File: src/rtl/rx_checksum.sv
// RX ones-complement checksum: frames pass through combinationally; one folded sum per frame
// reaches the result FIFO two edges after tlast. Input stalls when queued + in-flight results fill the FIFO.
module rx_checksum #(
  parameter int DATA_WIDTH          = 64,
  parameter int KEEP_WIDTH          = DATA_WIDTH / 8,
  parameter int START_OFFSET        = 14,
  parameter int CHECKSUM_FIFO_DEPTH = 4
) (
  input  logic                  clk,
  input  logic                  rst,
  input  logic [DATA_WIDTH-1:0] s_axis_tdata,
  input  logic [KEEP_WIDTH-1:0] s_axis_tkeep,
  input  logic                  s_axis_tvalid,
  output logic                  s_axis_tready,
  input  logic                  s_axis_tlast,
  output logic [DATA_WIDTH-1:0] m_axis_tdata,
  output logic [KEEP_WIDTH-1:0] m_axis_tkeep,
  output logic                  m_axis_tvalid,
  input  logic                  m_axis_tready,
  output logic                  m_axis_tlast,
  output logic [15:0]           m_axis_csum,
  output logic                  m_axis_csum_valid,
  input  logic                  m_axis_csum_ready
);

  localparam int NW   = DATA_WIDTH / 16;
  localparam int SW   = 16 + ((NW > 1) ? $clog2(NW) : 0);
  localparam int SAT  = (START_OFFSET + KEEP_WIDTH - 1) / KEEP_WIDTH;
  localparam int BCW  = (SAT < 1) ? 1 : $clog2(SAT + 1);
  localparam int PW   = (CHECKSUM_FIFO_DEPTH > 1) ? $clog2(CHECKSUM_FIFO_DEPTH) : 1;
  localparam int CNTW = $clog2(CHECKSUM_FIFO_DEPTH + 1);

  logic            stall, accept, push, pop;
  logic [BCW-1:0]  beat_cnt_q, beat_cnt_d;
  logic [SW-1:0]   beat_sum, s1_sum_q;
  logic            s1_vld_q, s1_last_q;
  logic [15:0]     acc_q, acc_d, res;
  logic [1:0]      inflight_q, inflight_d;
  logic [15:0]     mem_q [CHECKSUM_FIFO_DEPTH];
  logic [PW-1:0]   wr_ptr_q, rd_ptr_q;
  logic [CNTW-1:0] cnt_q;

  function automatic logic [15:0] fold16(input logic [31:0] x);
    logic [31:0] t;
    t = x;
    for (int k = 0; k < 3; k++) t = {16'h0, t[15:0]} + {16'h0, t[31:16]};
    return t[15:0];
  endfunction

  function automatic logic [PW-1:0] ptr_inc(input logic [PW-1:0] p);
    return (p == PW'(CHECKSUM_FIFO_DEPTH - 1)) ? '0 : p + PW'(1);
  endfunction

  // Results already queued plus those still in the pipeline reserve FIFO slots.
  assign stall         = (32'(cnt_q) + 32'(inflight_q)) >= 32'(CHECKSUM_FIFO_DEPTH);
  assign s_axis_tready = m_axis_tready & ~stall & ~rst;
  assign m_axis_tvalid = s_axis_tvalid & ~stall;
  assign m_axis_tdata  = s_axis_tdata;
  assign m_axis_tkeep  = s_axis_tkeep;
  assign m_axis_tlast  = s_axis_tlast;

  assign accept            = s_axis_tvalid & s_axis_tready;
  assign push              = s1_vld_q & s1_last_q;
  assign m_axis_csum_valid = (cnt_q != '0);
  assign pop               = m_axis_csum_valid & m_axis_csum_ready;
  assign m_axis_csum       = m_axis_csum_valid ? mem_q[rd_ptr_q] : 16'h0;

  always_comb begin
    logic [31:0] base;
    logic [7:0]  hi, lo;
    beat_sum = '0;
    hi       = 8'h00;
    lo       = 8'h00;
    base     = 32'(beat_cnt_q) * 32'(KEEP_WIDTH);
    for (int k = 0; k < NW; k++) begin
      hi = (s_axis_tkeep[2*k] && ((base + 32'(2*k)) >= 32'(START_OFFSET)))
           ? s_axis_tdata[16*k +: 8] : 8'h00;
      lo = (s_axis_tkeep[2*k+1] && ((base + 32'(2*k+1)) >= 32'(START_OFFSET)))
           ? s_axis_tdata[16*k+8 +: 8] : 8'h00;
      beat_sum = beat_sum + SW'({hi, lo});
    end
  end

  always_comb begin
    res        = fold16(32'(acc_q) + 32'(s1_sum_q));
    acc_d      = acc_q;
    beat_cnt_d = beat_cnt_q;
    if (s1_vld_q) acc_d = s1_last_q ? 16'h0 : res;
    if (accept) begin
      if (s_axis_tlast)                beat_cnt_d = '0;
      else if (beat_cnt_q < BCW'(SAT)) beat_cnt_d = beat_cnt_q + BCW'(1);
    end
    inflight_d = inflight_q + 2'(accept & s_axis_tlast) - 2'(push);
  end

  always_ff @(posedge clk or posedge rst) begin
    if (rst) begin
      beat_cnt_q <= '0;
      s1_sum_q   <= '0;
      s1_vld_q   <= 1'b0;
      s1_last_q  <= 1'b0;
      acc_q      <= 16'h0;
      inflight_q <= 2'd0;
    end else begin
      beat_cnt_q <= beat_cnt_d;
      s1_sum_q   <= beat_sum;
      s1_vld_q   <= accept;
      s1_last_q  <= accept & s_axis_tlast;
      acc_q      <= acc_d;
      inflight_q <= inflight_d;
    end
  end

  always_ff @(posedge clk or posedge rst) begin
    if (rst) begin
      for (int i = 0; i < CHECKSUM_FIFO_DEPTH; i++) mem_q[i] <= 16'h0;
      wr_ptr_q <= '0;
      rd_ptr_q <= '0;
      cnt_q    <= '0;
    end else begin
      if (push) begin
        mem_q[wr_ptr_q] <= res;
        wr_ptr_q        <= ptr_inc(wr_ptr_q);
      end
      if (pop) rd_ptr_q <= ptr_inc(rd_ptr_q);
      cnt_q <= cnt_q + CNTW'(push) - CNTW'(pop);
    end
  end

endmodule

File: config.mk
export PLATFORM = asap7
export DESIGN_NAME = rx_checksum
export DESIGN_NICKNAME = d
export VERILOG_FILES = /design/src/rtl/rx_checksum.sv
export SDC_FILE = /design/constraint.sdc
export NUM_CORES = 1
export LEC_CHECK = 0
export BUFFER_PORTS_ARGS = -buffer_cell BUFx2_ASAP7_75t_R
export CORE_MARGIN = 0.5
export CORE_UTILIZATION = 58
export CORNER = BC
export DETAILED_ROUTE_END_ITERATION = 8
export PLACE_DENSITY_LB_ADDON = 0.25
export SYNTH_ARGS = -nofsm -noshare
export SYNTH_HDL_FRONTEND = slang
export SYNTH_SLANG_ARGS = --single-unit
File: constraint.sdc
# times in ps, capacitances in fF
create_clock -name clk -period 630 [get_ports clk]
set_clock_uncertainty 10 [all_clocks]
set_input_delay 31.5 -clock clk [delete_from_list [all_inputs] [get_ports clk]]
set_output_delay 31.5 -clock clk [all_outputs]
set_load 1 [all_outputs]
==> results.sh, run 1 <==
export IMPL_fin_crit_sh=0.935
export IMPL_synth_ff_latch_count=111
export IMPL_synth_compound_area_frac=0.187
export IMPL_drt_iter0_markers=186
export IMPL_ff2ff_setup_slack_ps=41
export IMPL_worstSetupStartpoint="beat_cnt_q[1]"
export IMPL_gp_congestion=0.580
export IMPL_start_util=0.586
export IMPL_pwr_share_comb=0.755
export IMPL_seqCellArea_um2=42.1
export IMPL_cp_start_kind="flop"
export IMPL_multi_input_area_um2=74.0
export IMPL_fmax_mhz=1700
export IMPL_cts_buffers=9
export IMPL_p_leak_nw=82.8
export IMPL_synth_simple_gate_area_share=0.201
export IMPL_crit_end="s1_sum_q[16]"
export IMPL_switching_share=0.459
export IMPL_p_clk_frac=0.072
export IMPL_fp_row_count=55
export IMPL_final_setup_viol_count=0
export IMPL_firstDrtPassIters=3
export IMPL_switchingPower_mw=0.956
export IMPL_ys_types=40
export IMPL_grt_pass1_wl_um=3820
export IMPL_postCtsSetupBuffers=0
export IMPL_finalWirelength_um=2300
export IMPL_status="finished, violations left"
export IMPL_layout_common_cells="BUFx2, INVx1, DFFASRHQNx1, TIEHIx1, AND3x1"
export IMPL_syn_avg_cell_area_um2=0.133
export IMPL_rsz0062_at_grt="false"
export IMPL_synthCells=970
export IMPL_pin_count=170
export IMPL_antenna_cells=0
export IMPL_m3_length_um=1220
export IMPL_cts_root_buffer="BUFx4"
export IMPL_grt_max_degree=66
export IMPL_final_nets=1281
export IMPL_critPathKind="flop to flop"
export IMPL_hold_class="input port to asynchronous set/reset pin"
export IMPL_m2_length_um=831
export IMPL_pwr_share_seq=0.173
export IMPL_viasPerCell=6.88
export IMPL_fillerInstances=1191
export IMPL_finalMaxSlewViolations=0
export IMPL_peakVddDrop_uv=4100
export IMPL_synthAdderAreaFrac=0.0849
export IMPL_synth_xor_xnor_area_share=0.0994
export IMPL_die_h_um=15.9
export IMPL_setup_slack_ps=41.1
export IMPL_worstPathRequired_ps=661
export IMPL_die_area_um2=254
export IMPL_cts_hold_buf=9
export IMPL_worst_pin_slew_ps=196
export IMPL_powerDensity_nw_per_um2=14400
export IMPL_p_int_mw=1.13
export IMPL_min_period_ps=589
export IMPL_utilization=0.656
export IMPL_dp_hpwl_um=1770
export IMPL_area_growth_pct=11.9
export IMPL_r2r_end="s1_sum_q[16]"
export IMPL_grt_total_usage=0.115
export IMPL_path_clk_slew_ps=23
export IMPL_whs_ps=-0.0352
export IMPL_placement_io_buffers=169
export IMPL_yosysWarningCount=1
export IMPL_drive_gt1_frac=0.406
export IMPL_cts_max_level=3
export IMPL_num_vias=8799
export IMPL_tns_ps=0
export IMPL_violations="negative hold slack"
export IMPL_finalHoldViolations=1
export IMPL_cts_tree="done"
export IMPL_arrival_ps=619
export IMPL_r2r_start="beat_cnt_q[1]"
export IMPL_synthArstFlopShare=1.00
export IMPL_netlist_area_um2=129
export IMPL_grt_pass1_vias=8533
export IMPL_drc=0
export IMPL_max_cap_viol_count=0
export IMPL_clock_sinks=111
export IMPL_wire_per_inst_um=1.80
export IMPL_gr_total_overflow=0
export IMPL_reg2reg_depth=22
export IMPL_cp_max_fo=13
export IMPL_fp_coreArea_um2=221
export IMPL_final_common_cell="BUFx2"
export IMPL_ant_nets=0
export IMPL_synth_comb_area_leader="simple AND/OR/NAND/NOR gates"
export IMPL_cts_resized=0
export IMPL_chipWidth_um=15.9
export IMPL_clockBufferDepth=2
export IMPL_relSlewSlack=0.387
export IMPL_worstSetupEndpointType="flop"
export IMPL_dp_slack_ps=42.5
export IMPL_routed_wl_m4_um=206
export IMPL_synth_flop_cell="DFFASRHQNx1"
export IMPL_clk_latency_ps=52
export IMPL_yosysSeqAreaShare=0.326
## state kept, by name (all words and copies together) (netlist names)
name	count
rd_ptr_q	2
beat_cnt_q	2
s1_last_q	1
inflight_q	2
acc_q	16
cnt_q	3
mem_q	64
s1_sum_q	18
s1_vld_q	1
wr_ptr_q	2
## area by class of cell
cell class / count / area share
timing repair buffer: 183 / 0.0928
sequential: 111 / 0.291
inverter: 115 / 0.0349
multi-input combinational: 633 / 0.512
tap: 110 / 0.0222
clock inverter: 3 / 0.00363
tie: 111 / 0.0336
clock buffer: 12 / 0.00998
## cell usage after synthesis, drive strengths merged (7+ instances only)
master | number | area, um^2
INV | 115 | 5.03
DFFASRHQN | 111 | 42.1
BUF | 110 | 8.09
AND3 | 86 | 7.52
NAND2 | 59 | 5.22
XNOR2 | 50 | 8.02
AND2 | 48 | 4.20
OA21 | 47 | 4.80
AO21 | 46 | 4.02
OA211 | 41 | 4.78
FA | 39 | 7.96
NOR2 | 35 | 3.06
XOR2 | 30 | 4.83
MAJ | 23 | 3.02
OR2 | 23 | 2.01
AO22 | 16 | 2.10
OR3 | 15 | 1.31
AO221 | 8 | 1.17
NAND3 | 7 | 1.12
OAI21 | 7 | 0.816
## worst max-delay path: stages (launching register included)
cell and delay, ps:
DFFASRHQNx1 53, INVx1 37, BUFx3 30, AND3x1 26
FAx1 30, INVx1 14, FAx1 39, INVx1 15
FAx1 22, MAJx2 29, MAJx2 20, INVx1 9
FAx1 20, MAJx2 27, AO221x1 22, OA211x2 27
OA21x2 18, MAJx2 20, MAJx2 20, MAJx2 22
MAJx2 21, MAJx2 20, XNOR2x2 20
## worst min-delay path by stage
stage / startpoint / end / slack, ps / depth (start not counted)
after floorplan: s_axis_tdata[56] / s1_sum_q[0] / 24 / 2
after global placement: mem_q[17] / mem_q[17] / 29 / 1
after detailed placement: mem_q[33] / mem_q[33] / 29 / 1
after CTS: s_axis_tlast / s1_last_q / 2 / 3
after global routing: s_axis_tlast / beat_cnt_q[0] / 0.9 / 4
final: rst / cnt_q[2] / -0.04 / 2
## through the flow
step / std cells / power (mW) / area, um^2
2_1_floorplan: 1080 / 1.76 / 134
3_5_place_dp: 1254 / 1.94 / 142
6_report: 1278 / 2.08 / 145
3_3_place_gp: 1254 / 1.92 / 142
4_1_cts: 1278 / 2.08 / 145
5_1_grt: 1278 / 2.16 / 145
## power by group through the flow
stage / clock network (mW) / registers, mW / logic [mW]
4_1_cts: 0.151 / 0.360 / 1.57
2_1_floorplan: 0 / 0.351 / 1.40
3_3_place_gp: 0 / 0.365 / 1.56
5_1_grt: 0.160 / 0.365 / 1.64
3_5_place_dp: 0 / 0.366 / 1.57
6_report: 0.151 / 0.360 / 1.57
## cell families after synthesis
kind of cell             Yosys count
buffers and inverters            225
other                              1
AO/OA/AOI/OAI                    204
flip-flops                       111
AND/OR/NAND/NOR                  287
adder cells (fa/ha/maj)           62
XOR/XNOR                          80
## layer usage
metal  vias up  track usage  share of wire
M1        3367            -              -
M3         459        0.252           0.53
M6           0            0              0
M7           -            0              0
M4          50       0.0295          0.090
M2        4923        0.259           0.36
M5           0       0.0213          0.017
(Power assumes the default switching activity.)
==> inputs of run 2 (changes only) <==
--- a/config.mk
+++ b/config.mk
@@ -7,7 +7,7 @@
 export LEC_CHECK = 0
 export BUFFER_PORTS_ARGS = -buffer_cell BUFx2_ASAP7_75t_R
 export CORE_MARGIN = 0.5
-export CORE_UTILIZATION = 58
+export CORE_UTILIZATION = 53
 export CORNER = BC
 export DETAILED_ROUTE_END_ITERATION = 8
 export PLACE_DENSITY_LB_ADDON = 0.25
==> constraint.sdc (replaced) <==
# times in ps, capacitances in fF
create_clock -name clk -period 540 [get_ports clk]
set_clock_uncertainty 10 [all_clocks]
set_input_delay 27 -clock clk [delete_from_list [all_inputs] [get_ports clk]]
set_output_delay 27 -clock clk [all_outputs]
set_load 1 [all_outputs]
==> results.sh, run 2 (same netlist as run 1, synthesis figures left out) <==
export IMPL_status="finished, violations left"
export IMPL_violations="negative hold slack"
export IMPL_cts_root_buffer="BUFx4"
export IMPL_fin_area_um2=147
export IMPL_r2r_start="beat_cnt_q[1]"
export IMPL_p_leak_nw=85.1
export IMPL_cts_max_level=3
export IMPL_switchingPower_mw=1.13
export IMPL_utilization=0.614
export IMPL_reg2reg_depth=23
export IMPL_firstDrtPassIters=4
export IMPL_fin_crit_sh=0.990
export IMPL_powerDensity_nw_per_um2=16900
export IMPL_crit_end="s1_sum_q[16]"
export IMPL_finalNonFillerCells=1300
export IMPL_pwr_share_comb=0.758
export IMPL_worstPathRequired_ps=570
export IMPL_clock_sinks=111
export IMPL_clockBufferDepth=2
export IMPL_p_int_mw=1.35
export IMPL_wire_per_inst_um=1.84
export IMPL_grt_max_degree=66
export IMPL_grt_pass1_wl_um=3930
export IMPL_start_util=0.540
export IMPL_finalHoldViolations=1
export IMPL_top_register="mem_q"
export IMPL_num_vias=8959
export IMPL_ff2ff_setup_slack_ps=5
export IMPL_m2_length_um=868
export IMPL_hold_class="input port to asynchronous set/reset pin"
export IMPL_finalWirelength_um=2400
export IMPL_cp_start_kind="flop"
export IMPL_dp_cells=1261
export IMPL_fp_row_count=57
export IMPL_cts_buffers=9
export IMPL_tns_ps=0
export IMPL_viasPerCell=6.89
export IMPL_worstSetupStartpoint="beat_cnt_q[1]"
export IMPL_finalMaxSlewViolations=0
export IMPL_drc=0
export IMPL_dp_hpwl_um=1820
export IMPL_placement_io_buffers=169
export IMPL_max_cap_viol_count=0
export IMPL_critPathKind="flop to flop"
export IMPL_r2r_end="s1_sum_q[16]"
export IMPL_die_area_um2=276
export IMPL_worstSetupEndpointType="flop"
export IMPL_grt_total_usage=0.106
export IMPL_whs_ps=-0.161
export IMPL_placed_area_um2=143
export IMPL_gp_congestion=0.571
export IMPL_chipWidth_um=16.6
export IMPL_min_period_ps=535
export IMPL_final_common_cell="BUFx2"
export IMPL_largest_register_ffs=64
export IMPL_grt_pass1_vias=8536
export IMPL_m3_length_um=1270
export IMPL_drive_gt1_frac=0.419
export IMPL_fp_coreArea_um2=239
export IMPL_cts_tree="done"
export IMPL_gr_total_overflow=0
export IMPL_rsz0062_at_grt="true"
export IMPL_die_h_um=16.6
export IMPL_area_growth_pct=13.7
export IMPL_peakVddDrop_uv=5500
export IMPL_pwr_share_seq=0.169
export IMPL_fmax_mhz=1870
export IMPL_pin_count=170
export IMPL_final_setup_viol_count=0
export IMPL_path_clk_slew_ps=27
export IMPL_cp_max_fo=5
export IMPL_layout_common_cells="BUFx2, INVx1, DFFASRHQNx1, TIEHIx1, AND3x1"
export IMPL_switching_share=0.456
export IMPL_drt_iter0_markers=170
export IMPL_relSlewSlack=0.417
export IMPL_clk_latency_ps=53
export IMPL_arrival_ps=565
export IMPL_top_regs="mem_q x64, s1_sum_q x18, acc_q x16"
export IMPL_ant_nets=0
export IMPL_routed_wl_m4_um=229
export IMPL_worst_pin_slew_ps=186
export IMPL_antenna_cells=0
export IMPL_p_clk_frac=0.073
export IMPL_final_nets=1298
run 2: changes by cell type in the layout (fill, tap and decap cells not counted), sizes merged:
cell     before  now
CKINVDC       1    2
BUF         195  212
run 2: through the flow:
step	hold slack [ps]	power [mW]	worst slack, ps
floorplan	19.1	2.05	-14.5
finish	-0.161	2.48	5.22
CTS	0.705	2.47	-1.58
global route	1.38	2.57	-13.3
detailed placement	28.7	2.28	-6.26
global placement	28.3	2.26	3.15
run 2: how the worst min path moves through the flow:
stage                startpoint           to  slack, ps
6_report                    rst     cnt_q[1]       -0.2
5_1_grt         s_axis_tkeep[7]  s1_sum_q[0]          1
4_1_cts         s_axis_tkeep[7]  s1_sum_q[0]        0.7
3_5_place_dp           mem_q[1]     mem_q[1]         29
3_3_place_gp          mem_q[33]    mem_q[33]         28
2_1_floorplan  s_axis_tdata[56]  s1_sum_q[0]         19
run 2: power by group through the flow:
| stage | sequential [mW] | clock (mW) | combinational [mW] |
|---|---|---|---|
| after floorplan | 0.409 | 0 | 1.64 |
| after global routing | 0.426 | 0.191 | 1.96 |
| after global placement | 0.426 | 0 | 1.84 |
| final | 0.420 | 0.181 | 1.88 |
| after CTS | 0.420 | 0.181 | 1.87 |
| after detailed placement | 0.427 | 0 | 1.85 |
run 2: critical path, stage by stage, from the launching register on:
cell and delay [ps]:
DFFASRHQNx1 49, INVx2 12, BUFx6f 15, AND3x4 19, FAx1 30, INVx1 14, FAx1 42, INVx1 11
AND2x2 17, FAx1 17, MAJx2 26, MAJx2 21, INVx2 7, FAx1 17, MAJx2 25, AO221x1 21
OA211x2 26, OA21x2 18, MAJx2 20, MAJx2 21, MAJx2 22, MAJx2 21, MAJx2 20, XNOR2x2 20
run 2: routing by layer:
| layer | track usage | vias to the layer above | share of wire |
|---|---|---|---|
| M1 | - | 3402 | - |
| M2 | 0.241 | 4981 | 0.36 |
| M3 | 0.230 | 534 | 0.53 |
| M4 | 0.0284 | 42 | 0.096 |
| M5 | 0.0169 | 0 | 0.012 |
| M6 | 0 | 0 | 0 |
| M7 | 0 | - | 0 |
run 2: repair_timing:
action,CTS,global route
endpoints found under the hold margin,9,0
pin swaps,8,7
setup buffers,6,5
hold buffers,10,0
setup endpoints to repair,1,2
gates cloned,2,0
gates resized for setup,3,0
run 2: cell type report:
cell class,count,area [um^2]
sequential,111,42.1
tap,114,3.32
multi-input combinational,633,74.4
fill,1283,92.4
timing repair buffer,200,15.0
clock buffer,12,1.40
inverter,115,5.07
tie,111,4.86
clock inverter,4,0.846
==> inputs of run 3 (changes only) <==
--- a/config.mk
+++ b/config.mk
@@ -6,8 +6,10 @@
 export NUM_CORES = 1
 export LEC_CHECK = 0
 export BUFFER_PORTS_ARGS = -buffer_cell BUFx2_ASAP7_75t_R
+export CELL_PAD_IN_SITES_DETAIL_PLACEMENT = 0
+export CELL_PAD_IN_SITES_GLOBAL_PLACEMENT = 2
 export CORE_MARGIN = 0.5
-export CORE_UTILIZATION = 53
+export CORE_UTILIZATION = 34
 export CORNER = BC
 export DETAILED_ROUTE_END_ITERATION = 8
 export PLACE_DENSITY_LB_ADDON = 0.25
==> results.sh, run 3 (same netlist as run 1, synthesis figures left out) <==
export IMPL_power_total_mw=2.48
export IMPL_layout_common_cells="BUFx2, INVx1, DFFASRHQNx1, TIEHIx1, AND3x1"
export IMPL_grt_pass1_vias=8539
export IMPL_final_common_cell="BUFx2"
export IMPL_largest_register_ffs=64
export IMPL_clockBufferDepth=2
export IMPL_cts_tree="done"
export IMPL_ff2ff_setup_slack_ps=0.7
export IMPL_drt_iter0_markers=159
export IMPL_finalWirelength_um=2730
export IMPL_pwr_share_seq=0.172
export IMPL_drc=0
export IMPL_gr_total_overflow=0
export IMPL_cts_max_level=3
export IMPL_start_util=0.342
export IMPL_worstSetupStartpoint="beat_cnt_q[1]"
export IMPL_min_period_ps=539
export IMPL_fp_coreArea_um2=378
export IMPL_die_area_um2=420
export IMPL_pwr_share_comb=0.756
export IMPL_finalHoldViolations=1
export IMPL_placement_io_buffers=169
export IMPL_cp_start_kind="flop"
export IMPL_max_cap_viol_count=0
export IMPL_fin_area_um2=147
export IMPL_worstSetupEndpointType="flop"
export IMPL_relSlewSlack=0.383
export IMPL_utilization=0.389
export IMPL_ant_nets=0
export IMPL_viasPerCell=6.61
export IMPL_fmax_mhz=1850
export IMPL_p_leak_nw=84.6
export IMPL_clock_sinks=111
export IMPL_arrival_ps=569
export IMPL_grt_pass1_wl_um=4330
export IMPL_dp_hpwl_um=2060
export IMPL_worst_pin_slew_ps=198
export IMPL_clk_latency_ps=52
export IMPL_chipWidth_um=20.5
export IMPL_dp_cells=1298
export IMPL_reg2reg_depth=23
export IMPL_rsz0062_at_grt="true"
export IMPL_wire_per_inst_um=2.06
export IMPL_r2r_start="beat_cnt_q[1]"
export IMPL_p_int_mw=1.34
export IMPL_peakVddDrop_uv=5700
export IMPL_final_nets=1294
export IMPL_p_clk_frac=0.072
export IMPL_top_regs="mem_q x64, s1_sum_q x18, acc_q x16"
export IMPL_placed_area_um2=144
export IMPL_switching_share=0.461
export IMPL_powerDensity_nw_per_um2=16900
export IMPL_status="finished, violations left"
export IMPL_cp_max_fo=14
export IMPL_path_clk_slew_ps=24
export IMPL_critPathKind="flop to flop"
export IMPL_whs_ps=-0.647
export IMPL_fin_crit_sh=0.999
export IMPL_final_setup_viol_count=0
export IMPL_finalMaxSlewViolations=0
export IMPL_switchingPower_mw=1.14
export IMPL_setup_slack_ps=0.709
export IMPL_gp_congestion=0.550
export IMPL_fp_row_count=72
export IMPL_area_growth_pct=13.8
export IMPL_finalNonFillerCells=1324
export IMPL_hold_class="input port to asynchronous set/reset pin"
export IMPL_num_vias=8753
export IMPL_cts_buffers=9
export IMPL_dp_slack_ps=0.242
export IMPL_cts_root_buffer="BUFx4"
export IMPL_top_register="mem_q"
export IMPL_drive_gt1_frac=0.414
export IMPL_grt_total_usage=0.0814
export IMPL_worstPathRequired_ps=569
export IMPL_die_h_um=20.5
export IMPL_violations="negative hold slack"
export IMPL_grt_max_degree=61
export IMPL_firstDrtPassIters=4
export IMPL_antenna_cells=0
export IMPL_pin_count=170
==> run 3: changes by cell type in the layout (fill, tap and decap cells not counted), moves of 2 or more <==
| cell | before | now |
|---|---|---|
| INVx1 | 112 | 114 |
| INVx4 | 2 | 0 |
| BUFx2 | 182 | 178 |
| INVx2 | 3 | 1 |
==> run 3: path summary, 6_finish.rpt <==
check	to
worst max-delay path	s1_sum_q[16]
worst max register to register	s1_sum_q[16]
max in group asynchronous	acc_q[9]
worst min-delay path	rd_ptr_q[0]
min in group clk	s1_sum_q[0]
worst min register to register	mem_q[1]
==> run 3: repair_timing <==
action	in CTS	in global routing
setup buffers	2	1
hold endpoints to repair	10	0
gates resized for setup	1	0
endpoints found under the setup margin	1	1
hold buffers	9	0
pin swaps	4	1
==> run 3: layer usage <==
layer / vias up / global-route usage / wire [um]
M1: 3392 / - / -
M2: 4980 / 0.192 / 1170
M3: 339 / 0.171 / 1380
M4: 42 / 0.0155 / 144
M5: 0 / 0.0165 / 40
M6: 0 / 0 / 0
M7: - / 0 / 0
==> run 3: power by group through the flow <==
stage / Combinational (mW) / Clock [mW] / Sequential, mW
floorplan: 1.64 / 0 / 0.409
global placement: 1.88 / 0 / 0.437
detailed placement: 1.88 / 0 / 0.437
CTS: 1.89 / 0.182 / 0.429
global route: 1.97 / 0.190 / 0.436
finish: 1.88 / 0.177 / 0.427
==> run 3: area by class of cell <==
cell class                      count  area, um^2
Clock inverter                      3       0.496
Inverter                          115        5.04
Tap cell                          144        4.20
Tie cell                          111        4.86
Multi-Input combinational cell    633        74.4
Clock buffer                       11        1.39
Fill cell                        1950         231
Sequential cell                   111        42.1
Timing Repair Buffer              196        14.7
==> run 3: critical path, cell delays in order, from the launching register on <==
cell and delay (ps):
DFFASRHQNx1 46, INVx1 11, BUFx6f 18, AND3x4 22, FAx1 28, INVx1 14
FAx1 41, INVx1 10, AND2x2 18, FAx1 18, MAJx2 26, MAJx2 20
INVx1 9, FAx1 18, MAJx2 26, AO221x1 21, OA211x2 27, OA21x2 18
MAJx2 20, MAJx2 20, MAJx2 21, MAJx2 21, MAJx2 20, XNOR2x2 20
==> run 3: metrics by stage <==
stage | TNS, ps | hold WS, ps
after detailed placement | 0 | 28.4
after global placement | 0 | 28.3
final | 0 | -0.647
after global routing | -18.7 | 0.764
after CTS | 0 | 0.881
after floorplan | -14.5 | 19.1
